[src/rtl/crc_arb_seq_pkg.sv]
// Shared types and sizing helpers for the two-port CRC arbiter/sequencer.
package crc_arb_seq_pkg;

    typedef enum logic [1:0] {
        ST_IDLE  = 2'd0,
        ST_SHIFT = 2'd1,
        ST_DONE  = 2'd2
    } state_t;

    // Codeword length: data bits followed by the CRC field (poly width minus one).
    function automatic int crc_len(input int wcode, input int wpoly);
        return wcode + wpoly - 1;
    endfunction

endpackage

[src/rtl/crc_arb_seq_crc_step.sv]
// One bit of MSB-first polynomial division. Purely combinational.
module crc_step #(
    parameter int WPOLY = 4
) (
    input  logic [WPOLY-2:0] rem,
    input  logic             code_bit,
    input  logic [WPOLY-1:0] poly,
    output logic [WPOLY-2:0] rem_next
);

    // The polynomial MSB is implicitly 1 and is absorbed by the shift-out of rem's top bit.
    logic unused_poly_msb;
    assign unused_poly_msb = poly[WPOLY-1];

    // Shift in the next codeword bit, subtract the generator when a 1 falls off the top.
    always_comb begin
        rem_next = {rem[WPOLY-3:0], code_bit};
        if (rem[WPOLY-2]) begin
            rem_next = rem_next ^ poly[WPOLY-2:0];
        end
    end

endmodule

[src/rtl/crc_arb_seq.sv]
// Two-port round-robin CRC generate/check sequencer.
//
// state    | meaning
// ---------+------------------------------------------------------------
// ST_IDLE  | offering o_ready to the arbitration winner, waiting for a request
// ST_SHIFT | dividing the latched codeword, one bit per cycle, MSB first
// ST_DONE  | result presented, held until the consumer accepts it
module crc_arb_seq
    import crc_arb_seq_pkg::*;
#(
    parameter int WCODE = 5,
    parameter int WPOLY = 4
) (
    input  logic             i_clk,
    input  logic             i_rst_n,
    input  logic [WPOLY-1:0] i_poly,
    input  logic [1:0]       i_valid,
    output logic [1:0]       o_ready,
    input  logic [WCODE-1:0] i_data0,
    input  logic [WCODE-1:0] i_data1,
    input  logic [WPOLY-2:0] i_crc0,
    input  logic [WPOLY-2:0] i_crc1,
    input  logic [1:0]       i_chk,
    output logic             o_res_valid,
    input  logic             i_res_ready,
    output logic             o_res_id,
    output logic [WPOLY-2:0] o_res_crc,
    output logic             o_res_err
);

    localparam int LEN  = crc_len(WCODE, WPOLY);
    localparam int CW   = $clog2(LEN + 1);
    localparam int WCRC = WPOLY - 1;
    localparam logic [CW-1:0] CNT_LAST = CW'(LEN - 1);

    state_t           state_q;
    logic [LEN-1:0]   code_q;
    logic [WPOLY-1:0] poly_q;
    logic [WCRC-1:0]  rem_q;
    logic [WCRC-1:0]  rem_nxt;
    logic [CW-1:0]    cnt_q;
    logic             id_q;
    logic             chk_q;
    logic             last_q;

    logic             sel;
    logic             accept;
    logic             chk_sel;
    logic [WCODE-1:0] data_sel;
    logic [WCRC-1:0]  crc_field;

    // Round-robin pick: a lone requester wins, otherwise the port not granted last time.
    always_comb begin
        sel = ~last_q;
        if (i_valid == 2'b01) begin
            sel = 1'b0;
        end else if (i_valid == 2'b10) begin
            sel = 1'b1;
        end
    end

    // Ready is gated by reset so nothing is offered while the block is held in reset.
    assign o_ready   = (state_q == ST_IDLE && i_rst_n) ? (sel ? 2'b10 : 2'b01) : 2'b00;
    assign accept    = |(i_valid & o_ready);
    assign data_sel  = sel ? i_data1 : i_data0;
    assign chk_sel   = i_chk[sel];
    // Generate mode divides data followed by zeros, so the incoming CRC field is ignored.
    assign crc_field = chk_sel ? (sel ? i_crc1 : i_crc0) : '0;

    crc_step #(.WPOLY(WPOLY)) u_step (
        .rem      (rem_q),
        .code_bit (code_q[LEN-1]),
        .poly     (poly_q),
        .rem_next (rem_nxt)
    );

    // Sequencer: latch the granted request, shift LEN bits, hold the result until taken.
    always_ff @(posedge i_clk or negedge i_rst_n) begin
        if (!i_rst_n) begin
            state_q <= ST_IDLE;
            code_q  <= '0;
            poly_q  <= '0;
            rem_q   <= '0;
            cnt_q   <= '0;
            id_q    <= 1'b0;
            chk_q   <= 1'b0;
            last_q  <= 1'b1;
        end else begin
            case (state_q)
                ST_IDLE: begin
                    if (accept) begin
                        code_q  <= {data_sel, crc_field};
                        poly_q  <= i_poly;
                        id_q    <= sel;
                        chk_q   <= chk_sel;
                        rem_q   <= '0;
                        cnt_q   <= '0;
                        last_q  <= sel;
                        state_q <= ST_SHIFT;
                    end
                end
                ST_SHIFT: begin
                    rem_q  <= rem_nxt;
                    code_q <= {code_q[LEN-2:0], 1'b0};
                    cnt_q  <= cnt_q + CW'(1);
                    if (cnt_q == CNT_LAST) begin
                        state_q <= ST_DONE;
                    end
                end
                ST_DONE: begin
                    if (i_res_ready) begin
                        state_q <= ST_IDLE;
                    end
                end
                default: state_q <= ST_IDLE;
            endcase
        end
    end

    // Result outputs are forced to zero whenever no result is being presented.
    assign o_res_valid = (state_q == ST_DONE);
    assign o_res_crc   = o_res_valid ? rem_q : '0;
    assign o_res_err   = o_res_valid & chk_q & (|rem_q);
    assign o_res_id    = o_res_valid & id_q;

endmodule

[config.mk]
export PLATFORM = ihp-sg13g2
export DESIGN_NAME = crc_arb_seq
export DESIGN_NICKNAME = d
export VERILOG_FILES = /design/src/rtl/crc_arb_seq_pkg.sv /design/src/rtl/crc_arb_seq_crc_step.sv /design/src/rtl/crc_arb_seq.sv
export SDC_FILE = /design/constraint.sdc
export NUM_CORES = 1
export LEC_CHECK = 0
export BUFFER_PORTS_ARGS = -buffer_cell sg13g2_buf_2
export CORE_MARGIN = 17
export CORE_UTILIZATION = 40
export DETAILED_ROUTE_END_ITERATION = 6
export PLACE_DENSITY_LB_ADDON = 0.12
export SYNTH_ARGS = -nofsm -noshare
export SYNTH_HDL_FRONTEND = slang
export SYNTH_SLANG_ARGS = --single-unit
[constraint.sdc]
create_clock -name i_clk -period 0.9 [get_ports i_clk]
set_input_delay 0 -clock i_clk [delete_from_list [all_inputs] [get_ports i_clk]]
set_output_delay 0 -clock i_clk [all_outputs]
set_load 0.01 [all_outputs]
# Word-level counts from Yosys, hierarchy flattened
# Index checks and enable logic that the tools add are counted.
# totals
output_inout_bits,8
register_bits,23
word_cells,53
# op_classes
addsub,1
magnitude_cmp,1
n_bitwise,6
eq_ne,8
mux,21
n_reduce_logical,8
# op_table
cell,count
8-bit case mux with 2 select lines,1
3-bit two-way mux,5
2-bit two-way mux,5
8-bit two-way mux,1
4-bit case mux with 2 select lines,1
2-bit case mux with 3 select lines,1
3-bit case mux with 2 select lines,1
5-bit two-way mux,1
4-bit by 1-bit adder with 4-bit output (second input constant),1
2-bit by 1-bit equality test with 1-bit output (second input constant),2
2-bit equality test (second input constant),2
4-bit by 3-bit equality test with 1-bit output (second input constant),1
1-bit two-way mux,4
4-bit two-way mux,1
2-bit inequality test (second input constant),2
2-bit AND reduction,2
1-bit bitwise AND,3
3-bit AND reduction,1
3-bit OR reduction,1
3-bit bitwise XOR,1
2-bit bitwise AND,1
2-bit zero test,1
1-bit by 2-bit less-than comparator with 1-bit output (second input constant),1
2-bit by 1-bit inequality test with 1-bit output (second input constant),1
4 further kinds,4

# Depth between registers and ports, before layout
# Gate-level depths: netlist (run 1).
# depth
ltp_word,9
ltp_mapped,5

# Modules after synthesis
# Synthesis (run 1) repeated with hierarchy kept, for this count alone.
# unflattened
cells_unflattened,154
area_unflattened_um2,2416.3
# modules_own_cells
module,cells_per_inst,n_inst,area_per_inst_um2,seq_area_each_um2
crc_arb_seq,148,1,2340.1,1175.7
crc_step,6,1,76.2,0.0

# Worst setup path before layout (run 1)
# No wires, ideal clock.
# synth_timing
path_kind,register -> register
startpoint,register state_q[0]
endpoint,register code_q[1]
path_stages_with_launch,5
path_slack_ns,0.096
synth_period_minus_slack_ns,0.804
arrival_ns,0.666
n_path_buf,1
required_time_ns,0.762
path_cell_list,dfrbpq_1 -> nor2b_1 -> a21oi_1 -> buf_4 -> a221oi_1
# synth_between
elab_chain_cells,7
# synth_rtl
element,line_no,text
start: declaration,crc_arb_seq.sv:36,state_t state_q;
start signal: assignment,crc_arb_seq.sv:80,state_q <= ST_IDLE;
start signal: assignment,crc_arb_seq.sv:99,state_q <= ST_SHIFT;
start signal: assignment,crc_arb_seq.sv:107,state_q <= ST_DONE;
2-bit zero test,"crc_arb_seq.sv:63, crc_arb_seq.sv:89",
1-bit logical AND,crc_arb_seq.sv:63,assign o_ready = (state_q == ST_IDLE && i_rst_n) ? (sel ? 2'b10 : 2'b01) : 2'b00;
2-bit two-way mux,crc_arb_seq.sv:63,
2-bit bitwise AND,crc_arb_seq.sv:64,assign accept = |(i_valid & o_ready);
2-bit OR reduction,crc_arb_seq.sv:64,
2-bit inequality test (no source line),-,
2-bit AND reduction (no source line),-,
end signal: assignment,crc_arb_seq.sv:92,"code_q <= {data_sel, crc_field};"
end signal: assignment,crc_arb_seq.sv:104,"code_q <= {code_q[LEN-2:0], 1'b0};"
end: declaration,crc_arb_seq.sv:37,logic [LEN-1:0] code_q;
# Several ways; a longest one is shown, not always the timed one.
# A chain may end at the register's enable or synchronous reset.

# Worst setup path after layout (run 1)
# layout_timing
startpoint,register state_q[0]
endpoint,register cnt_q[2]
# layout_between
elab_chain_cells,7
# layout_rtl
element,line_no,text
2-bit zero test,"crc_arb_seq.sv:63, crc_arb_seq.sv:89",
1-bit logical AND,crc_arb_seq.sv:63,
2-bit two-way mux,crc_arb_seq.sv:63,
2-bit bitwise AND,crc_arb_seq.sv:64,
2-bit OR reduction,crc_arb_seq.sv:64,
2-bit inequality test (no source line),-,
2-bit AND reduction (no source line),-,
end signal: assignment,crc_arb_seq.sv:105,cnt_q <= cnt_q + CW'(1);
end: declaration,crc_arb_seq.sv:41,logic [CW-1:0] cnt_q;
# Several ways; a longest one is shown, not always the timed one.

==> results.toml, run 1 <==
[routing]
drt_iter0_drc = 43
wl_per_cell_um = 21.8
drt-total-wl_um = 4180
route.vias.total = 1045
firstDrtPassIters = 3
route.detailed.drc = 0
ant_nets = 0
vias_per_cell = 5.44

[pwr]
combinationalPowerShare_pct = 29.7
clock_power_share_pct = 11.1
power.total_mw = 3.78
switchingPower_uw = 918
leakage_nw = 173
ir_drop_v = 0.0261
cellPowerDensity_nw_per_um2 = 1340
seqPwrFrac_pct = 59.3
swShare_pct = 24.3
p_int_mw = 2.86

[floorplan]
pin_count = 35
die_w_um = 109
fp.coreArea_um2 = 5340
tap_cells = 0
row_count = 19
initial_core_util_pct = 41.9
dieArea_um2 = 11800
die_h_um = 109

[timing]
finClkSkew_ns = 0.00378
period_share_pct = 94.5
hold_viol = 0
setup_ws_ns = 0.0491
drv_slew = 0
grt_setup_unrepaired = "true"
finalSetupViolations = 0
relSlewSlack_pct = 91.1
period_minus_slack_ns = 0.851
worstMarginPinSlew_ns = 0.224
fmax_mhz = 1180
drv_fanout = 0

[logic_synthesis]
ys_ff_latch = 23
yosys.area.top_type = "dfrbpq_1"
synthesis.nets = 160
synthCells = 133
synth_area_leaders = "dfrbpq_1 50%, mux2_1 7.3%, o21ai_1 5.7%"
ys_seq_area_share_pct = 50.4
syn_area_um2 = 2240
yosys.area.top_type_share_pct = 50.4
ys_warn_count = 1
synth.distinct_cells = 23
avgSynthCellArea_um2 = 16.8

[setup_path]
end_kind = "flip-flop"
cp-start-kind = "flip-flop"
path_max_fanout = 6
required_ns = 0.97
crit_type = "flip-flop to flip-flop"
cp.arrival_ns = 0.92

[placed_design]
io_buffers = 33
pre_cts_ws_ns = 0.0426
gp_congestion = 0.559
hpwlAfterDp_um = 3350

[global_routing]
first_global_vias = 1130
grt_antenna_before_repair = 0
grt_max_degree = 9
grt_pass1_wl_um = 6900
gr-usage-all-layers_pct = 5.15
grt_overflow = 0

[flow_run]
cap_violations = 0

[clock_tree]
cts_root_buf = "buf_4"
clk_latency_ns = 0.19
htree_levels = 2
cts_max_path_buffers = 2
cts_made_buffers = 5
clk_pin_slew_ns = 0.04
clock-sinks = 23
tritoncts = "done"

[cells_and_area]
final.fill_count = 315
layout.nets = 220
drive_gt1_share_pct = 27.1
utilization_pct = 52.7
area_delta_synth_final_pct = 25.9
antenna-diode-count = 0

[outcome]
status = "finished clean"

[hold_path]
hp-class = "input pin to flip-flop"
## critical path, stage by stage, from the launching register on
cell      delay (ns)
dfrbpq_2        0.21
nor2b_1         0.13
a21oi_1         0.07
buf_2           0.12
o21ai_1         0.10
nor2b_1         0.10
## logic make-up (layout without fill, tap and decap cells)
kind of cell / count (synthesis) / in the layout / synth area share, %
and+or+nand+nor: 42 / 42 / 16.4
AOI/OAI and AO/OA: 31 / 31 / 14.0
buffers and inverters: 24 / 83 / 9.33
DFF: 23 / 23 / 50.4
muxes: 9 / 9 / 7.30
xor gates and xnor gates: 4 / 4 / 2.60
## timing repair
action | in CTS | in global routing
hold buffers | 6 | 1
setup endpoints to repair | 0 | 16
endpoints found under the hold margin | 6 | 1
setup buffers | 0 | 2
resized for setup | 0 | 8
## power groups by stage
stage          Clock [mW]  Sequential, mW  Combinational [mW]
2_1_floorplan           0            2.19               0.819
6_report            0.419            2.24                1.12
3_3_place_gp            0            2.24                1.04
5_1_grt             0.471            2.28                1.26
4_1_cts             0.430            2.24                1.08
3_5_place_dp            0            2.25                1.06
## synthesized netlist by cell type, drive strengths merged
cell,number
or2,2
inv,19
and2,5
nor2,3
o21ai,14
nand3,3
nor3,2
a221oi,2
mux2,9
nand2b,3
buf,5
xnor2,4
dfrbpq,23
nand3b,3
nor2b,8
a21oi,6
nand2,13
a22oi,9
## flip-flops by register name, indices dropped and copies added (netlist names)
signal   flops
code_q       8
cnt_q        4
poly_q       3
rem_q        3
state_q      2
chk_q        1
id_q         1
last_q       1
## path summary, 6_finish.rpt
| check | start | slack, ns | cells after the start | end |
|---|---|---|---|---|
| hold reg to reg | code_q[0]$_DFFE_PN0P_ | 0.29 | 2 | code_q[0]$_DFFE_PN0P_ |
| setup reg to reg | state_q[0]$_DFFE_PN0P_ | 0.05 | 5 | cnt_q[2]$_DFFE_PN0P_ |
| min in group asynchronous | i_rst_n | 0.24 | 2 | id_q$_DFFE_PN0P_ |
| setup / recovery | state_q[0]$_DFFE_PN0P_ | 0.05 | 5 | cnt_q[2]$_DFFE_PN0P_ |
| max in group asynchronous | i_rst_n | 0.51 | 2 | chk_q$_DFFE_PN0P_ |
| hold / removal | i_chk[0] | 0.01 | 3 | code_q[2]$_DFFE_PN0P_ |
## metal layers
| metal | vias to the layer above | part of all wire (%) | wire length (um) | track usage (%) |
|---|---|---|---|---|
| Metal1 | 584 | - | - | - |
| Metal2 | 457 | 53 | 2200 | 12.1 |
| Metal3 | 4 | 47 | 1960 | 8.86 |
| Metal4 | 0 | 0.50 | 21 | 0 |
| Metal5 | - | 0 | 0 | 0 |
## area by class of cell
cell class	count	area [um2]	area share [%]
clock buffer	5	72.6	2.58
clock inverter	1	5.44	0.193
inverter	19	103	3.67
multi-input combinational	86	902	32.0
sequential	23	1130	40.1
timing repair buffer	58	602	21.4
## cell usage in the layout (no fill, tap or decap)
cell           netlist  final
mux2_1               9      9
or2_1                2      2
nand3_1              3      3
inv_1               19     20
and2_1               5      5
nor3_1               2      2
buf_1                1      8
nor2b_1              7      7
a22oi_1              9      9
a21oi_2              1      1
buf_4                2      7
nor2_1               3      3
nor2b_2              1      1
buf_8                1      2
dlygate4sd3_1        0      7
o21ai_1             14     14
a21oi_1              5      5
nand2_1             13     13
dfrbpq_2             0      2
nand2b_1             3      3
xnor2_1              4      4
a221oi_1             2      2
buf_2                0     39
dfrbpq_1            23     21
nand3b_1             3      3
## through the flow
stage                     setup TNS (ns)  cells  area, um2  hold WS, ns
after global placement                 0    177       2570        0.150
after global routing             -0.0407    192       2820       0.0170
after CTS                              0    189       2750      0.00519
final                                  0    192       2820       0.0138
after detailed placement               0    177       2570        0.157
after floorplan                        0    133       2240       0.0817
No activity file was read; power rests on OpenSTA's default activity.
==> inputs of run 2 (changes only) <==
--- a/config.mk
+++ b/config.mk
@@ -12,4 +12,5 @@
 export PLACE_DENSITY_LB_ADDON = 0.12
 export SYNTH_ARGS = -nofsm -noshare
 export SYNTH_HDL_FRONTEND = slang
+export SYNTH_HIERARCHICAL = 1
 export SYNTH_SLANG_ARGS = --single-unit
==> constraint.sdc (replaced) <==
create_clock -name i_clk -period 0.8 [get_ports i_clk]
set_input_delay 0 -clock i_clk [delete_from_list [all_inputs] [get_ports i_clk]]
set_output_delay 0 -clock i_clk [all_outputs]
set_load 0.01 [all_outputs]
==> run 2 against run 1 <==
  * The run now ends with negative setup slack unresolved
  * First-iteration DRC count rose by 53%
  * Clock power rose by 24%
  * Critical path depth did not move
  * Worst setup slack got worse by 0.14 ns
  * Critical endpoint is now chk_q$_DFFE_PN0P_
  * Largest power group unchanged
  * Highest routed layer unchanged
==> results.toml, run 2 <==
[outcome]
status = "complete, but fails checks"
violations = "negative setup slack"

[cells_and_area]
regMostFlops = "code_q"
multi_input_area_um2 = 1070
largest_reg_flops = 8
finish.instance_area_um2 = 3180
layout.nets = 250
final.fill_count = 315
final_cell_mix = "39 x buf_2, 21 x o21ai_1, 21 x buf_1"
top_regs = "code_q (8), cnt_q (4)"
antenna-diode-count = 0
final_common_cell = "buf_2"
drive_gt1_share_pct = 33.5
area.sequential_um2 = 1130
area_delta_synth_final_pct = 35.5

[global_routing]
first_global_vias = 1402
gr-usage-all-layers_pct = 5.87
grt_pass1_wl_um = 8100
grt_max_degree = 9
grt_antenna_before_repair = 0
grt_overflow = 0

[timing]
fmax_mhz = 1120
finClkSkew_ns = 0.00475
grt_setup_unrepaired = "true"
setup_ws_ns = -0.0902
setup_tns_ns = -0.844
drv_fanout = 0
period_minus_slack_ns = 0.890
finalSetupViolations = 21
drv_slew = 0
relSlewSlack_pct = 90.7
worstMarginPinSlew_ns = 0.233
hold_slack_ns = 0.0426
period_share_pct = 111
hold_viol = 0

[clock_tree]
clk_latency_ns = 0.19
cts_made_buffers = 5
htree_levels = 2
clock-sinks = 23
cts_max_path_buffers = 2
clk_pin_slew_ns = 0.05
tritoncts = "done"
cts_root_buf = "buf_4"

[routing]
route.vias.total = 1286
top_layer = "Metal4"
ant_nets = 0
firstDrtPassIters = 4
drt_iter0_drc = 66
route.detailed.drc = 0
wl_metal3_um = 2280
vias_per_cell = 5.74
wl_per_cell_um = 21.6
dr_wl_metal4_um = 48
wl_metal2_um = 2510
drt-total-wl_um = 4840

[floorplan]
row_count = 19
die_h_um = 111
dieArea_um2 = 12200
tap_cells = 0
fp.coreArea_um2 = 5480
die_w_um = 111
initial_core_util_pct = 42.9
pin_count = 35

[pwr]
switchingPower_mw = 1.32
seqPwrFrac_pct = 52.8
ir_drop_v = 0.0167
swShare_pct = 27.0
clock_power_share_pct = 10.6
combinationalPowerShare_pct = 36.6
p_int_mw = 3.56
leakage_nw = 163
power.total_mw = 4.88
cellPowerDensity_nw_per_um2 = 1530

[logic_synthesis]
synthesis.nets = 179
ys_warn_count = 4
synthCells = 152
syn_area_um2 = 2350
avgSynthCellArea_um2 = 15.5

[setup_path]
crit_type = "flip-flop to flip-flop"
path_max_fanout = 4
cp.arrival_ns = 0.97
end_kind = "flip-flop"
required_ns = 0.88
cp-start-kind = "flip-flop"

[placed_design]
place_area_um2 = 2820
hpwlAfterDp_um = 3750
io_buffers = 33
pre_cts_ws_ns = -0.0634
gp_congestion = 0.551

[flow_run]
cap_violations = 0

[hold_path]
hp-class = "input pin to flip-flop"
## run 2: cell count changes in the layout (fill, tap and decap cells not counted), sizes merged, moves of 2 or more
cell,delta
a22oi,+3
nand2b,+3
mux2,-4
nor2,+4
nand4,+8
a21oi,-2
dlygate4sd3,-3
buf,+18
nand3b,-2
nor2b,-3
o21ai,+7
## run 2: per-stage QoR
step | utilization, % | std cells
final | 58.1 | 224
after global routing | 58.1 | 224
after CTS | 56.0 | 223
after detailed placement | 51.4 | 204
after global placement | 51.4 | 204
after floorplan | - | 152
## run 2: repair_timing
item                                    in CTS  in global routing
setup buffers                                8                  1
endpoints found under the setup margin      23                 28
hold endpoints to repair                     4                  0
cloned                                       0                  0
hold buffers                                 4                  0
pin swaps                                   20                  5
resized for setup                           10                 19
## run 2: worst max-delay path: stages (launching register included)
cell and delay [ns]:
dfrbpq_2 0.20, or2_1 0.08, and3_1 0.15, buf_1 0.09, mux2_1 0.15, mux2_1 0.11
## run 2: final cells by class
cell class | count | share of cell area, %
Timing Repair Buffer | 71 | 24.0
Inverter | 20 | 3.82
Clock buffer | 7 | 2.74
Multi-Input combinational cell | 102 | 33.7
Sequential cell | 23 | 35.6
Clock inverter | 1 | 0.171
## run 2: path summary, 6_finish.rpt
| check | to | from | cells after the start | slack (ns) |
|---|---|---|---|---|
| worst min register to register | id_q$_DFFE_PN0P_ | id_q$_DFFE_PN0P_ | 2 | 0.29 |
| worst max-delay path | chk_q$_DFFE_PN0P_ | last_q$_DFFE_PN1P_ | 5 | -0.09 |
| worst min-delay path | code_q[0]$_DFFE_PN0P_ | i_crc0[0] | 3 | 0.04 |
| min in group asynchronous | code_q[6]$_DFFE_PN0P_ | i_rst_n | 2 | 0.08 |
| max in group asynchronous | state_q[0]$_DFFE_PN0P_ | i_rst_n | 3 | 0.28 |
| worst max register to register | chk_q$_DFFE_PN0P_ | last_q$_DFFE_PN1P_ | 5 | -0.09 |
## run 2: metal layers
metal   vias to the layer above  GRT usage [%]
Metal2                      587           14.2
Metal4                        0              0
Metal5                        -              0
Metal1                      681              -
Metal3                       18           9.83
## run 2: power by group through the flow
stage,Clock [mW],Sequential [mW],Combinational (mW)
global route,0.587,2.63,1.99
global placement,0,2.58,1.39
CTS,0.536,2.57,1.56
finish,0.518,2.58,1.78
floorplan,0,2.53,1.02
detailed placement,0,2.59,1.43
==> inputs of run 3 (changes only) <==
--- a/config.mk
+++ b/config.mk
@@ -9,7 +9,7 @@
 export CORE_MARGIN = 17
 export CORE_UTILIZATION = 40
 export DETAILED_ROUTE_END_ITERATION = 6
-export PLACE_DENSITY_LB_ADDON = 0.12
+export PLACE_DENSITY_LB_ADDON = 0.2
 export SYNTH_ARGS = -nofsm -noshare
 export SYNTH_HDL_FRONTEND = slang
 export SYNTH_HIERARCHICAL = 1
==> run 3 against run 2 <==
  * The run still ends with negative setup slack unresolved
  * Routed wire length is 2.1% higher
  * Sequential cell count stayed put
  * Worst setup slack better by 0.00091 ns
  * Combinational power is 4% lower
  * Hold slack worse by 0.0095 ns
  * Global-route usage is 0.11 points higher
  * Final cell count is 0.89% higher
  * Design area is 0.74% lower
  * Sequential power hardly changed
  * Sequential share of layout area is 0.27 points higher
  * Critical endpoint unchanged
  * Critical path type unchanged
==> results.toml, run 3 (synthesis results as in run 2) <==
[outcome]
status = "complete, but fails checks"
violations = "negative setup slack"

[hold_path]
hp-class = "input pin to flip-flop"

[routing]
vias_per_cell = 5.76
firstDrtPassIters = 4
wl_per_cell_um = 21.9
wl_metal3_um = 2250
ant_nets = 0
drt_iter0_drc = 58
route.detailed.drc = 0
drt-total-wl_um = 4940
route.vias.total = 1302
wl_metal2_um = 2520
dr_wl_metal4_um = 166

[timing]
finClkSkew_ns = 0.00426
relSlewSlack_pct = 90.8
drv_fanout = 0
hold_viol = 0
period_minus_slack_ns = 0.889
grt_setup_unrepaired = "true"
setup_ws_ns = -0.0893
fmax_mhz = 1120
worstMarginPinSlew_ns = 0.230
period_share_pct = 111
drv_slew = 0
finalSetupViolations = 23

[global_routing]
gr-usage-all-layers_pct = 5.98
first_global_vias = 1424
grt_antenna_before_repair = 0
grt_pass1_wl_um = 8160
grt_overflow = 0
grt_max_degree = 9

[floorplan]
pin_count = 35
dieArea_um2 = 12200
initial_core_util_pct = 42.9
row_count = 19
tap_cells = 0
die_h_um = 111
fp.coreArea_um2 = 5480
die_w_um = 111

[clock_tree]
cts_max_path_buffers = 2
clock-sinks = 23
cts_made_buffers = 5
cts_root_buf = "buf_4"
htree_levels = 2
clk_pin_slew_ns = 0.05
tritoncts = "done"
clk_latency_ns = 0.19

[cells_and_area]
antenna-diode-count = 0
area.sequential_um2 = 1130
layout.nets = 252
final_cell_mix = "41 x buf_2, 22 x buf_1, 21 x o21ai_1"
area_delta_synth_final_pct = 34.5
largest_reg_flops = 8
drive_gt1_share_pct = 33.2
final.fill_count = 326
final_common_cell = "buf_2"
top_regs = "code_q (8), cnt_q (4)"
regMostFlops = "code_q"
multi_input_area_um2 = 1070
stdcell_count = 226
finish.instance_area_um2 = 3160

[placed_design]
hpwlAfterDp_um = 3800
gp_congestion = 0.537
io_buffers = 33
dp.cells = 204
place_area_um2 = 2820

[pwr]
cellPowerDensity_nw_per_um2 = 1520
ir_drop_v = 0.0107
leakage_nw = 162

[setup_path]
cp-start-kind = "flip-flop"
crit_type = "flip-flop to flip-flop"
end_kind = "flip-flop"
path_max_fanout = 4
required_ns = 0.88
cp.arrival_ns = 0.97

[flow_run]
cap_violations = 0
==> run 3: power by group <==
| group | internal [mW] | switching, mW |
|---|---|---|
| Clock | 0.262 | 0.259 |
| Combinational | 0.919 | 0.791 |
| Sequential | 2.33 | 0.256 |
| Total | 3.51 | 1.31 |
==> run 3: final timing paths <==
check,start,end,slack [ns],depth (start not counted)
max,last_q$_DFFE_PN1P_,chk_q$_DFFE_PN0P_,-0.09,5
min,i_data0[0],code_q[3]$_DFFE_PN0P_,0.03,3
max reg2reg,last_q$_DFFE_PN1P_,chk_q$_DFFE_PN0P_,-0.09,5
min reg2reg,id_q$_DFFE_PN0P_,id_q$_DFFE_PN0P_,0.29,2
max in group asynchronous,i_rst_n,poly_q[0]$_DFFE_PN0P_,0.36,3
min in group asynchronous,i_rst_n,code_q[4]$_DFFE_PN0P_,0.13,2
==> run 3: per-layer routing <==
metal	part of all wire (%)	track usage (%)	vias up
Metal1	-	-	682
Metal2	51	14.1	586
Metal4	3.4	0.313	0
Metal3	46	10.0	34
Metal5	0	0	-
==> run 3: per-stage QoR <==
step | worst slack [ns] | setup TNS [ns] | total power, mW | hold slack (ns) | utilization, %
floorplan | -0.148 | -0.372 | 3.55 | 0.0817 | -
CTS | -0.0844 | -0.913 | 4.69 | 0.00188 | 55.9
global placement | -0.0508 | -0.141 | 3.96 | 0.144 | 51.4
finish | -0.0893 | -0.908 | 4.81 | 0.0331 | 57.7
global route | -0.143 | -2.28 | 5.14 | 0.0330 | 57.7
detailed placement | -0.0715 | -0.550 | 4.02 | 0.152 | 51.4
==> run 3: layout make-up <==
class	instances	area share, %
clock inverters	1	0.172
flip-flops and latches	23	35.8
inverters	20	3.67
clock buffers	7	2.76
multi-input cells	102	33.8
repair buffers	73	23.8
==> run 3: what timing repair did <==
| action | in CTS | in global routing |
|---|---|---|
| endpoints found under the setup margin | 23 | 24 |
| hold buffers | 3 | 1 |
| resized for setup | 10 | 13 |
| pin swaps | 14 | 13 |
| endpoints found under the hold margin | 3 | 1 |
| setup buffers | 10 | 1 |
==> run 3: critical path, stage by stage, from the launching register on <==
cell,delay (ns)
dfrbpq_2,0.20
nand2b_1,0.08
and3_2,0.16
buf_2,0.08
mux2_1,0.15
mux2_1,0.11
